[src/rtl/locker_bank_if.sv]
// Front-panel / display-side bundle for locker_bank.
// Handshake: req/unlock/ack are sampled at a rising edge only while the controller is able to take them
// (busy=0 for req/unlock, state ERR for ack); done is a one-cycle result pulse, err holds until ack.
interface locker_bank_if #(
    parameter int NBOX = 4,
    parameter int KEYW = 4
);
    localparam int IDXW = $clog2(NBOX);

    logic            req;
    logic [1:0]      func;
    logic [IDXW-1:0] box_sel;
    logic [KEYW-1:0] key;
    logic            unlock;
    logic            ack;
    logic            busy;
    logic            done;
    logic [IDXW-1:0] box_idx;
    logic [NBOX-1:0] occ;
    logic [NBOX-1:0] locked;
    logic [IDXW:0]   count;
    logic            full;
    logic            empty;
    logic [2:0]      err;
    logic [1:0]      dbg_state;

    modport master (
        output req, func, box_sel, key, unlock, ack,
        input  busy, done, box_idx, occ, locked, count, full, empty, err, dbg_state
    );

    modport slave (
        input  req, func, box_sel, key, unlock, ack,
        output busy, done, box_idx, occ, locked, count, full, empty, err, dbg_state
    );
endinterface

[src/rtl/locker_bank.sv]
// Multi-box takeaway locker: deposits fill the lowest free box, collections check the stored
// pickup code, and repeated wrong codes lock a box until a supervisor unlock.
module locker_bank #(
    parameter int NBOX   = 4,
    parameter int KEYW   = 4,
    parameter int MAXTRY = 3
) (
    input logic          clk,
    input logic          reset_n,
    locker_bank_if.slave bus
);
    localparam int IDXW = $clog2(NBOX);
    localparam int FW   = $clog2(MAXTRY + 1);

    typedef enum logic [1:0] {IDLE, ALLOC, CHECK, ERR} state_t;

    state_t          state, state_d;
    logic [NBOX-1:0] occ, locked;
    logic [KEYW-1:0] code [NBOX];
    logic [FW-1:0]   fail [NBOX];
    logic [KEYW-1:0] key_q;
    logic [IDXW-1:0] box_q, box_idx, free_idx;
    logic [2:0]      err;
    logic            done;
    logic [IDXW:0]   count_w;
    logic            full_w, match;
    logic [FW-1:0]   fail_inc;

    always_comb begin
        count_w = '0;
        for (int i = 0; i < NBOX; i++) count_w = count_w + (IDXW+1)'(occ[i]);
    end

    assign full_w   = (count_w == (IDXW+1)'(NBOX));
    assign match    = (code[box_q] == key_q);
    assign fail_inc = fail[box_q] + 1'b1;

    // Descending scan so the lowest free index wins.
    always_comb begin
        free_idx = '0;
        for (int i = NBOX - 1; i >= 0; i--) begin
            if (!occ[i]) free_idx = IDXW'(i);
        end
    end

    always_ff @(posedge clk or negedge reset_n) begin
        if (!reset_n) state <= IDLE;
        else          state <= state_d;
    end

    always_comb begin
        state_d = state;
        case (state)
            IDLE: begin
                if (!bus.unlock && bus.req) begin
                    if (bus.func == 2'b01)
                        state_d = full_w ? ERR : ALLOC;
                    else if (bus.func == 2'b10)
                        state_d = (locked[bus.box_sel] || !occ[bus.box_sel]) ? ERR : CHECK;
                end
            end
            ALLOC:   state_d = IDLE;
            CHECK:   state_d = match ? IDLE : ERR;
            ERR:     if (bus.ack) state_d = IDLE;
            default: state_d = IDLE;
        endcase
    end

    always_ff @(posedge clk or negedge reset_n) begin
        if (!reset_n) begin
            occ     <= '0;
            locked  <= '0;
            key_q   <= '0;
            box_q   <= '0;
            box_idx <= '0;
            err     <= '0;
            done    <= 1'b0;
            for (int i = 0; i < NBOX; i++) begin
                code[i] <= '0;
                fail[i] <= '0;
            end
        end else begin
            done <= 1'b0;
            case (state)
                IDLE: begin
                    // Unlock wins over a coincident request, which is simply dropped.
                    if (bus.unlock) begin
                        occ[bus.box_sel]    <= 1'b0;
                        locked[bus.box_sel] <= 1'b0;
                        fail[bus.box_sel]   <= '0;
                        code[bus.box_sel]   <= '0;
                    end else if (bus.req && bus.func == 2'b01) begin
                        if (full_w) err <= 3'd1;
                        else        key_q <= bus.key;
                    end else if (bus.req && bus.func == 2'b10) begin
                        if (locked[bus.box_sel])    err <= 3'd4;
                        else if (!occ[bus.box_sel]) err <= 3'd2;
                        else begin
                            box_q <= bus.box_sel;
                            key_q <= bus.key;
                        end
                    end
                end
                ALLOC: begin
                    code[free_idx] <= key_q;
                    occ[free_idx]  <= 1'b1;
                    fail[free_idx] <= '0;
                    box_idx        <= free_idx;
                    done           <= 1'b1;
                end
                CHECK: begin
                    if (match) begin
                        occ[box_q]  <= 1'b0;
                        fail[box_q] <= '0;
                        box_idx     <= box_q;
                        done        <= 1'b1;
                    end else begin
                        // A locked box never reaches CHECK, so the counter tops out at MAXTRY.
                        fail[box_q] <= fail_inc;
                        if (fail_inc == FW'(MAXTRY)) locked[box_q] <= 1'b1;
                        err <= 3'd3;
                    end
                end
                ERR: if (bus.ack) err <= '0;
                default: ;
            endcase
        end
    end

    assign bus.busy      = (state != IDLE);
    assign bus.done      = done;
    assign bus.box_idx   = box_idx;
    assign bus.occ       = occ;
    assign bus.locked    = locked;
    assign bus.count     = count_w;
    assign bus.full      = full_w;
    assign bus.empty     = (count_w == '0);
    assign bus.err       = err;
    assign bus.dbg_state = state;
endmodule
[src/flat_wrapper.sv]
// flat-port wrapper written by rule: the top's interface ports become plain ports
module locker_bank_flat 
#(
    parameter int NBOX   = 4,
    parameter int KEYW   = 4,
    parameter int MAXTRY = 3
)
  (clk, reset_n, bus_req, bus_func, bus_box_sel, bus_key, bus_unlock, bus_ack, bus_busy, bus_done, bus_box_idx, bus_occ, bus_locked, bus_count, bus_full, bus_empty, bus_err, bus_dbg_state);
  locker_bank_if #(.NBOX(NBOX), .KEYW(KEYW)) bus_i ();
  input logic clk;
  input logic reset_n;
  input wire logic [$bits(bus_i.req)-1:0] bus_req;
  input wire logic [$bits(bus_i.func)-1:0] bus_func;
  input wire logic [$bits(bus_i.box_sel)-1:0] bus_box_sel;
  input wire logic [$bits(bus_i.key)-1:0] bus_key;
  input wire logic [$bits(bus_i.unlock)-1:0] bus_unlock;
  input wire logic [$bits(bus_i.ack)-1:0] bus_ack;
  output wire logic [$bits(bus_i.busy)-1:0] bus_busy;
  output wire logic [$bits(bus_i.done)-1:0] bus_done;
  output wire logic [$bits(bus_i.box_idx)-1:0] bus_box_idx;
  output wire logic [$bits(bus_i.occ)-1:0] bus_occ;
  output wire logic [$bits(bus_i.locked)-1:0] bus_locked;
  output wire logic [$bits(bus_i.count)-1:0] bus_count;
  output wire logic [$bits(bus_i.full)-1:0] bus_full;
  output wire logic [$bits(bus_i.empty)-1:0] bus_empty;
  output wire logic [$bits(bus_i.err)-1:0] bus_err;
  output wire logic [$bits(bus_i.dbg_state)-1:0] bus_dbg_state;
  assign bus_i.req = bus_req;
  assign bus_i.func = bus_func;
  assign bus_i.box_sel = bus_box_sel;
  assign bus_i.key = bus_key;
  assign bus_i.unlock = bus_unlock;
  assign bus_i.ack = bus_ack;
  assign bus_busy = bus_i.busy;
  assign bus_done = bus_i.done;
  assign bus_box_idx = bus_i.box_idx;
  assign bus_occ = bus_i.occ;
  assign bus_locked = bus_i.locked;
  assign bus_count = bus_i.count;
  assign bus_full = bus_i.full;
  assign bus_empty = bus_i.empty;
  assign bus_err = bus_i.err;
  assign bus_dbg_state = bus_i.dbg_state;
  locker_bank #(.NBOX(NBOX), .KEYW(KEYW), .MAXTRY(MAXTRY)) u_core (.clk(clk), .reset_n(reset_n), .bus(bus_i));
endmodule
[config.mk]
export PLATFORM = asap7
export DESIGN_NAME = locker_bank_flat
export DESIGN_NICKNAME = d
export VERILOG_FILES = /design/src/rtl/locker_bank_if.sv /design/src/rtl/locker_bank.sv /design/src/flat_wrapper.sv
export SDC_FILE = /design/constraint.sdc
export NUM_CORES = 1
export LEC_CHECK = 0
export ABC_CLOCK_PERIOD_IN_PS = 1210
export BUFFER_PORTS_ARGS = -buffer_cell BUFx2_ASAP7_75t_R
export CORE_MARGIN = 1
export CORE_UTILIZATION = 40
export CORNER = WC
export DETAILED_ROUTE_END_ITERATION = 10
export SKIP_LAST_GASP = 1
export SLEW_MARGIN = 25
export SYNTH_ARGS = -nofsm -noshare
export SYNTH_HDL_FRONTEND = slang
export SYNTH_SLANG_ARGS = --single-unit
[constraint.sdc]
# times in ps, capacitances in fF
create_clock -name clk -period 1210 [get_ports clk]
set_input_delay 242 -clock clk [delete_from_list [all_inputs] [get_ports clk]]
set_output_delay 242 -clock clk [all_outputs]
set_load 0.5 [all_outputs]
[asap7_excerpts/config.mk]
# From asap7/config.mk (excerpt)
# The design's config.mk overrides what is set with ?=.
export DONT_USE_CELLS          = *x1p*_ASAP7* *xp*_ASAP7*
export DONT_USE_CELLS          += SDF* ICG*
export IO_PLACER_H             ?= M4
export IO_PLACER_V             ?= M5
export MIN_ROUTING_LAYER       ?= M2
export MIN_CLK_ROUTING_LAYER   ?= M4
export MAX_ROUTING_LAYER       ?= M7
[asap7_excerpts/tech.lef]
# From asap7/lef/asap7_tech_1x_201209.lef (excerpt)
LAYER M2
  TYPE ROUTING ;
  DIRECTION HORIZONTAL ;
  WIDTH 0.018 ;
  PITCH 0.045 0.036 ;
END M2
LAYER M3
  TYPE ROUTING ;
  DIRECTION VERTICAL ;
  PITCH 0.036 ;
  WIDTH 0.018 ;
END M3
LAYER M4
  TYPE ROUTING ;
  DIRECTION HORIZONTAL ;
  PITCH 0.048 ;
  WIDTH 0.024 ;
END M4
LAYER M5
  TYPE ROUTING ;
  DIRECTION VERTICAL ;
  PITCH 0.048 ;
  WIDTH 0.024 ;
END M5
LAYER M6
  TYPE ROUTING ;
  DIRECTION HORIZONTAL ;
  PITCH 0.064 ;
  WIDTH 0.032 ;
END M6
LAYER M7
  TYPE ROUTING ;
  DIRECTION VERTICAL ;
  PITCH 0.064 ;
  WIDTH 0.032 ;
  TYPE ROUTING ;
  DIRECTION VERTICAL ;
END M7
# From asap7/lef/asap7sc7p5t_28_R_1x_220121a.lef (excerpt)
SITE asap7sc7p5t
  CLASS CORE ;
  SIZE 0.054 BY 0.270 ;
END asap7sc7p5t
[asap7_excerpts/setRC.tcl]
# From asap7/setRC.tcl (excerpt)
# kohm/um and fF/um, for estimates until the routed wires are extracted.
set_layer_rc -layer M2 -resistance 4.62311E-02 -capacitance 1.84542E-01
set_layer_rc -layer M3 -resistance 3.63251E-02 -capacitance 1.53955E-01
set_layer_rc -layer M4 -resistance 2.03083E-02 -capacitance 1.89434E-01
set_layer_rc -layer M5 -resistance 1.93005E-02 -capacitance 1.71593E-01
set_layer_rc -layer M6 -resistance 1.18619E-02 -capacitance 1.76146E-01
set_layer_rc -layer M7 -resistance 1.25311E-02 -capacitance 1.47030E-01
set_wire_rc -signal -resistance 3.23151E-02 -capacitance 1.73323E-01
set_wire_rc -clock -resistance 5.13971E-02 -capacitance 1.44549E-01
[asap7_excerpts/cells.lib]
/* An excerpt, not the whole library; the values are those that the flow read. It holds, for a
   selection of cell families, the type with the most total area after synthesis. It also covers
   part of the worst setup path after synthesis. Delay tables are given for some arcs of that path.
   Units and nominal conditions, the same in each file, are given once. Other cells, attributes and
   tables are omitted. */
/* asap7/lib/NLDM/asap7sc7p5t_INVBUF_RVT_SS_nldm_220122.lib.gz */
library (asap7sc7p5t_INVBUF_RVT_SS_nldm_211120) {
  delay_model : table_lookup;
  capacitive_load_unit (1,ff);
  leakage_power_unit : "1pW";
  time_unit : "1ps";
  voltage_unit : "1V";
  input_threshold_pct_fall : 50;
  input_threshold_pct_rise : 50;
  nom_temperature : 100;
  nom_voltage : 0.63;
  output_threshold_pct_fall : 50;
  output_threshold_pct_rise : 50;
  slew_lower_threshold_pct_fall : 10;
  slew_lower_threshold_pct_rise : 10;
  slew_upper_threshold_pct_fall : 90;
  slew_upper_threshold_pct_rise : 90;
  operating_conditions (PVT_0P63V_100C) {
    process : 1;
    temperature : 100;
    voltage : 0.63;
  }
  lu_table_template (delay_template_7x7_x1) {
    variable_1 : input_net_transition;
    variable_2 : total_output_net_capacitance;
  }
  cell (BUFx2_ASAP7_75t_R) {
    area : 0.0729;
    leakage_power () {
      value : 1885.9;
    }
    pin (Y) {
      direction : output;
      function : "A";
      timing () {
        related_pin : "A";
        timing_sense : positive_unate;
        timing_type : combinational;
        cell_fall (delay_template_7x7_x1) {
          index_1 ("5, 10, 20, 40, 80, 160, 320");
          index_2 ("1.44, 2.88, 5.76, 11.52, 23.04, 46.08, 92.16");
          values ( \
            "27.6902, 32.3373, 40.2369, 54.6986, 82.7959, 138.678, 250.223", \
            "29.3422, 33.9744, 41.8852, 56.3616, 84.4575, 140.361, 251.908", \
            "32.9584, 37.607, 45.5072, 60.0092, 88.1342, 144.035, 255.588", \
            "39.9892, 44.6455, 52.5143, 66.8659, 94.9252, 150.788, 262.339", \
            "51.0861, 56.051, 64.2226, 78.8034, 106.827, 162.144, 273.686", \
            "65.5947, 71.0918, 79.6918, 94.6481, 122.853, 178.479, 288.892", \
            "84.2326, 90.3932, 99.7744, 115.247, 143.56, 199.475, 310.949" \
          );
        }
      }
    }
    pin (A) {
      direction : input;
      capacitance : 0.5065;
    }
  }
}
/* asap7/lib/NLDM/asap7sc7p5t_OA_RVT_SS_nldm_211120.lib.gz */
library (asap7sc7p5t_OA_RVT_SS_nldm_211120) {
  cell (OAI22x1_ASAP7_75t_R) {
    area : 0.1458;
    leakage_power () {
      value : 2409.13;
    }
    pin (Y) {
      direction : output;
      function : "(!A1 * !A2) + (!B1 * !B2)";
    }
    pin (A1) {
      direction : input;
      capacitance : 0.986373;
    }
    pin (A2) {
      direction : input;
      capacitance : 1.12479;
    }
    pin (B1) {
      direction : input;
      capacitance : 0.900174;
    }
    pin (B2) {
      direction : input;
      capacitance : 1.03847;
    }
  }
}
/* asap7/lib/NLDM/asap7sc7p5t_SEQ_RVT_SS_nldm_220123.lib */
library (asap7sc7p5t_SEQ_RVT_SS_nldm_220123) {
  cell (DFFASRHQNx1_ASAP7_75t_R) {
    area : 0.37908;
    leakage_power () {
      value : 4004.39;
    }
    pin (QN) {
      direction : output;
      function : "IQN";
    }
    pin (CLK) {
      direction : input;
      capacitance : 0.433982;
    }
    pin (D) {
      direction : input;
      capacitance : 0.527811;
    }
    pin (RESETN) {
      direction : input;
      capacitance : 0.704025;
    }
    pin (SETN) {
      direction : input;
      capacitance : 1.02641;
    }
    ff (IQN,IQNN) {
      clear : "!SETN";
      clocked_on : "CLK";
      next_state : "!D";
      preset : "!RESETN";
    }
  }
}
/* asap7/lib/NLDM/asap7sc7p5t_SIMPLE_RVT_SS_nldm_211120.lib.gz */
library (asap7sc7p5t_SIMPLE_RVT_SS_nldm_211120) {
  lu_table_template (delay_template_7x7_x1) {
    variable_1 : input_net_transition;
    variable_2 : total_output_net_capacitance;
  }
  cell (NAND2x1_ASAP7_75t_R) {
    area : 0.08748;
    leakage_power () {
      value : 1019.9;
    }
    pin (Y) {
      direction : output;
      function : "(!A) + (!B)";
      timing () {
        related_pin : "B";
        timing_sense : negative_unate;
        timing_type : combinational;
        cell_rise (delay_template_7x7_x1) {
          index_1 ("5, 10, 20, 40, 80, 160, 320");
          index_2 ("0.72, 1.44, 2.88, 5.76, 11.52, 23.04, 46.08");
          values ( \
            "12.3744, 17.2705, 26.6898, 45.2205, 82.0822, 155.694, 302.851", \
            "13.9611, 18.9133, 28.3629, 46.9443, 83.8282, 157.491, 304.64", \
            "17.548, 22.3197, 31.8669, 50.5575, 87.4359, 161.049, 308.168", \
            "23.1055, 29.3877, 39.2225, 57.8283, 94.6082, 168.332, 315.63", \
            "30.7731, 39.3122, 52.6255, 72.7843, 109.539, 182.741, 330.503", \
            "41.2719, 53.0757, 71.5333, 99.1841, 140.36, 213.306, 360.3", \
            "56.4957, 71.9807, 96.7436, 134.789, 192.036, 275.345, 422.132" \
          );
        }
      }
    }
    pin (A) {
      direction : input;
      capacitance : 0.924899;
    }
    pin (B) {
      direction : input;
      capacitance : 0.924444;
    }
  }
}
The excerpt's cells in the synthesized netlist
{"cell": "DFFASRHQNx1", "n": 46, "total_area_um2": 17.438}
{"cell": "BUFx2", "n": 34, "total_area_um2": 2.479}
{"cell": "OAI22x1", "n": 16, "total_area_um2": 2.333}
{"cell": "NAND2x1", "n": 24, "total_area_um2": 2.100}
{"cell": "other types (36)", "n": 211, "total_area_um2": 20.572}
{"cell": "total", "n": 331, "total_area_um2": 44.921}

Worst setup path after synthesis, arc by arc
Ideal clock, no wire load.
{"block": "synth_launch", "kind": "in2reg", "port_arrival_ps": 242.0}
{"cell": "BUFx2", "arc": "A->Y", "edges": "fall->fall", "input_slew_ps": 0.0, "fanout": 10, "load_cap_fF": 6.73, "cell_delay_ps": 41.0}
{"cell": "AND2x2", "arc": "B->Y", "edges": "fall->fall", "input_slew_ps": 40.2, "fanout": 1, "load_cap_fF": 0.77, "cell_delay_ps": 38.8}
{"cell": "AO211x2", "arc": "B->Y", "edges": "fall->fall", "input_slew_ps": 12.7, "fanout": 3, "load_cap_fF": 1.26, "cell_delay_ps": 37.1}
{"cell": "OA211x2", "arc": "B->Y", "edges": "fall->fall", "input_slew_ps": 16.0, "fanout": 1, "load_cap_fF": 0.51, "cell_delay_ps": 52.3}
{"cell": "BUFx2", "arc": "A->Y", "edges": "fall->fall", "input_slew_ps": 19.7, "fanout": 7, "load_cap_fF": 4.05, "cell_delay_ps": 40.7}
{"cell": "AO21x1", "arc": "A1->Y", "edges": "fall->fall", "input_slew_ps": 27.4, "fanout": 5, "load_cap_fF": 3.64, "cell_delay_ps": 52.5}
{"cell": "NAND2x1", "arc": "B->Y", "edges": "fall->rise", "input_slew_ps": 42.9, "fanout": 1, "load_cap_fF": 0.36, "cell_delay_ps": 20.5}
{"cell": "OA211x2", "arc": "B->Y", "edges": "rise->rise", "input_slew_ps": 24.6, "fanout": 1, "load_cap_fF": 0.51, "cell_delay_ps": 39.9}
{"cell": "BUFx2", "arc": "A->Y", "edges": "rise->rise", "input_slew_ps": 16.9, "fanout": 1, "load_cap_fF": 0.53, "cell_delay_ps": 25.4}
{"block": "synth_path_end", "arrival_ps": 590.2, "required_time_ps": 1176.7, "setup_slack_ps": 586.6}

==> results.json <==
{
  "maxSlewHeadroom_pct": 41.59,
  "worst_pin_slew_ps": 186.9,
  "crit_chain": "XOR2x2, FAx1, XNOR2x2, BUFx2",
  "top_usage_layer": "M2",
  "overflow": 0,
  "cpPeakStageDelay_ps": 160,
  "leakagePower_nw": 429.8,
  "cts_max_level": 2,
  "arrival_ps": 446,
  "ant_nets": 0,
  "ys_types": 40,
  "insertion_delay_ps": 88,
  "ios": 35,
  "synthArstFlopShare_pct": 100.0,
  "critPathTopFamily": "flip-flops",
  "path_class": "reg2out",
  "viasPerCell": 7.195,
  "die_w_um": 12.60,
  "gr-usage-m4_pct": 1.701,
  "post-cts-setup-buffers": 0,
  "remaining_drc_errors": 0,
  "io_buffer_count": 34,
  "synth_warnings": 1,
  "cts_max_path_buffers": 2,
  "comb_power_share_pct": 57.1,
  "pwr-share-seq_pct": 33.9,
  "clock-sinks": 46,
  "clkTransAtPathRegs_ps": 69,
  "slew_viol_final": 0,
  "die_y_um": 12.60,
  "synth-seq-cells": 46,
  "gr-usage-all-layers_pct": 7.388,
  "grt_util_m3_pct": 14.07,
  "dieArea_um2": 158.7,
  "critPathRequiredTime_ps": 968,
  "hold_buffers": 0,
  "place_inst": 449,
  "tritoncts": "built",
  "finalSetupViolations": 0,
  "period_minus_slack_ps": 688.2,
  "grt_max_degree": 30,
  "layout.cells.non_filler": 457,
  "crit_buf_inv": 1,
  "fin_tns_setup_ps": 0,
  "status": "finished clean",
  "cts_buffers": 5,
  "num_rows": 38,
  "p_int_mw": 0.1199,
  "switching_share_pct": 44.01,
  "routabilityCongestion": 0.5399,
  "core_area_um2": 108.0,
  "nNetsFinal": 394,
  "via_count": 3288,
  "clock.fmax_mhz": 1453,
  "synth.avg_cell_area_um2": 0.1357,
  "path_max_fanout": 11,
  "diodes": 0,
  "drive_above_1_share_pct": 27.03,
  "finClkSkew_ps": 9.436,
  "power_density_mw_per_mm2": 4366,
  "syn-cell-area_um2": 44.92,
  "area_growth_pct": 9.607,
  "wl_per_cell_um": 2.085,
  "grt_pass1_vias": 2928,
  "worstSetupStartpointType": "flip-flop",
  "synth_ff_type": "DFFASRHQNx1",
  "wl_um": 953,
  "drt-pass1-iter-count": 4,
  "synth_cells": 331,
  "use_m2_pct": 18.41,
  "drtIter0Drc": 162,
  "drv_cap": 0,
  "power_frac_clock_pct": 9.0,
  "ctsResizeCount": 0,
  "initial_core_util_pct": 41.58,
  "grt_pass1_wl_um": 1532,
  "dpl.hpwl_um": 709.1,
  "fillers": 566,
  "rsz0062_at_grt": "false",
  "cp-end-kind": "primary output",
  "crit_path_top_delay_cell": "DFFASRHQNx1",
  "power.switching_mw": 0.09461,
  "yosysSeqAreaShare_pct": 38.82,
  "hold_violations": 0,
  "hold_path_class": "reg2reg",
  "post-route-period-util_pct": 56.88,
  "ir_drop_mv": 1.612,
  "root_buffer": "BUFx2"
}
==> area by class of cell <==
type,count,area [um^2],share of cell area (%)
Tie cell,46,2.012,4.086
Inverter,47,2.114,4.294
Tap cell,76,2.216,4.501
Sequential cell,46,17.44,35.42
Multi-Input combinational cell,198,22.09,44.86
Clock inverter,1,0.1021,0.2073
Timing Repair Buffer,36,2.624,5.330
Clock buffer,7,0.6415,1.303
==> placed cells by master (no fill, tap or decap), drive strengths merged, types with 9 or more instances in the layout <==
cell type / Yosys / final
DFFASRHQN: 46 / 46
NOR2: 14 / 14
BUF: 39 / 43
AO21: 21 / 21
OA211: 19 / 19
AND2: 9 / 9
AND3: 12 / 12
TIEHI: 1 / 46
OA21: 14 / 14
INV: 47 / 48
OR3: 9 / 9
AO32: 14 / 14
NAND2: 24 / 24
OAI22: 16 / 16
==> final timing paths <==
path,startpoint,endpoint,slack [ps],cells past startpoint
setup / recovery,u_core.bus.occ[0],bus_count[1],522,4
hold / removal,u_core.bus.err[2],u_core.bus.err[2],80,1
setup reg to reg,u_core.bus.dbg_state[0],u_core.fail[1],573,6
hold reg to reg,u_core.bus.err[2],u_core.bus.err[2],80,1
max in group asynchronous,reset_n,u_core.code[12],878,2
min in group asynchronous,reset_n,u_core.bus.err[2],159,1
==> stage by stage <==
stage	total power, mW	util (%)	hold slack, ps	worst slack, ps	instance area (um^2)
finish	0.2150	45.57	80.20	521.8	49.24
global route	0.2247	45.57	85.76	499.2	49.24
CTS	0.2152	45.57	81.57	518.9	49.24
detailed placement	0.1963	44.89	83.86	587.7	48.49
global placement	0.1959	44.89	81.19	591.4	48.49
floorplan	0.1854	-	79.04	586.6	46.89
==> synthesized netlist by cell type (all sizes together) (3+ instances only) <==
library cell	n	area [um^2]
INV	47	2.114
DFFASRHQN	46	17.44
BUF	39	3.237
NAND2	24	2.100
AO21	21	1.837
OA211	19	2.216
OAI22	16	2.333
AO32	14	1.633
NOR2	14	1.225
OA21	14	1.429
AND3	12	1.050
AND2	9	0.7873
OR3	9	0.7873
AOI22	5	0.7290
OR4	5	0.5249
AOI21	4	0.4666
NOR3	4	0.6415
OAI21	4	0.4666
AO211	3	0.6998
OR2	3	0.2624
XNOR2	3	0.4811
==> power by group through the flow <==
| stage | clock [mW] | sequential [mW] | combinational [mW] |
|---|---|---|---|
| finish | 0.0194 | 0.0728 | 0.123 |
| global route | 0.0206 | 0.0743 | 0.130 |
| floorplan | 0 | 0.0620 | 0.123 |
| detailed placement | 0 | 0.0738 | 0.123 |
| global placement | 0 | 0.0737 | 0.122 |
| CTS | 0.0196 | 0.0728 | 0.123 |
==> worst reg2reg max path, stage by stage, from the launching register on <==
cell	delay (ps)
DFFASRHQNx1	169
INVx2	70
NAND2x1	99
OR5x1	125
AOI22x1	71
NOR2x1	34
AO32x1	45
==> state kept, by name, indices dropped and copies added (netlist names) <==
| name | flops |
|---|---|
| u_core.box_q | 2 |
| u_core.bus.box_idx | 2 |
| u_core.bus.dbg_state | 2 |
| u_core.bus.done | 1 |
| u_core.bus.err | 3 |
| u_core.bus.locked | 4 |
| u_core.bus.occ | 4 |
| u_core.code | 16 |
| u_core.fail | 8 |
| u_core.key_q | 4 |
==> layer usage <==
layer | routed length, um | share of wire [%] | up-vias
M1 | - | - | 1195
M2 | 388 | 41 | 1851
M3 | 454 | 48 | 214
M4 | 84 | 8.8 | 28
M5 | 25 | 2.6 | 0
M6 | 0 | 0 | 0
M7 | 0 | 0 | -
==> cell families (layout without fill, tap and decap cells) <==
kind of cell | Yosys count | in the layout | share of synthesized area [%]
other | 1 | 46 | 0.09737
and+or+nand+nor | 85 | 85 | 17.69
DFF | 46 | 46 | 38.82
buffers and inverters | 86 | 91 | 11.91
AOI/OAI and AO/OA | 108 | 108 | 29.60
xor gates and xnor gates | 4 | 4 | 1.428
adders and majority gates | 1 | 1 | 0.4544
(Power assumes the default switching activity.)
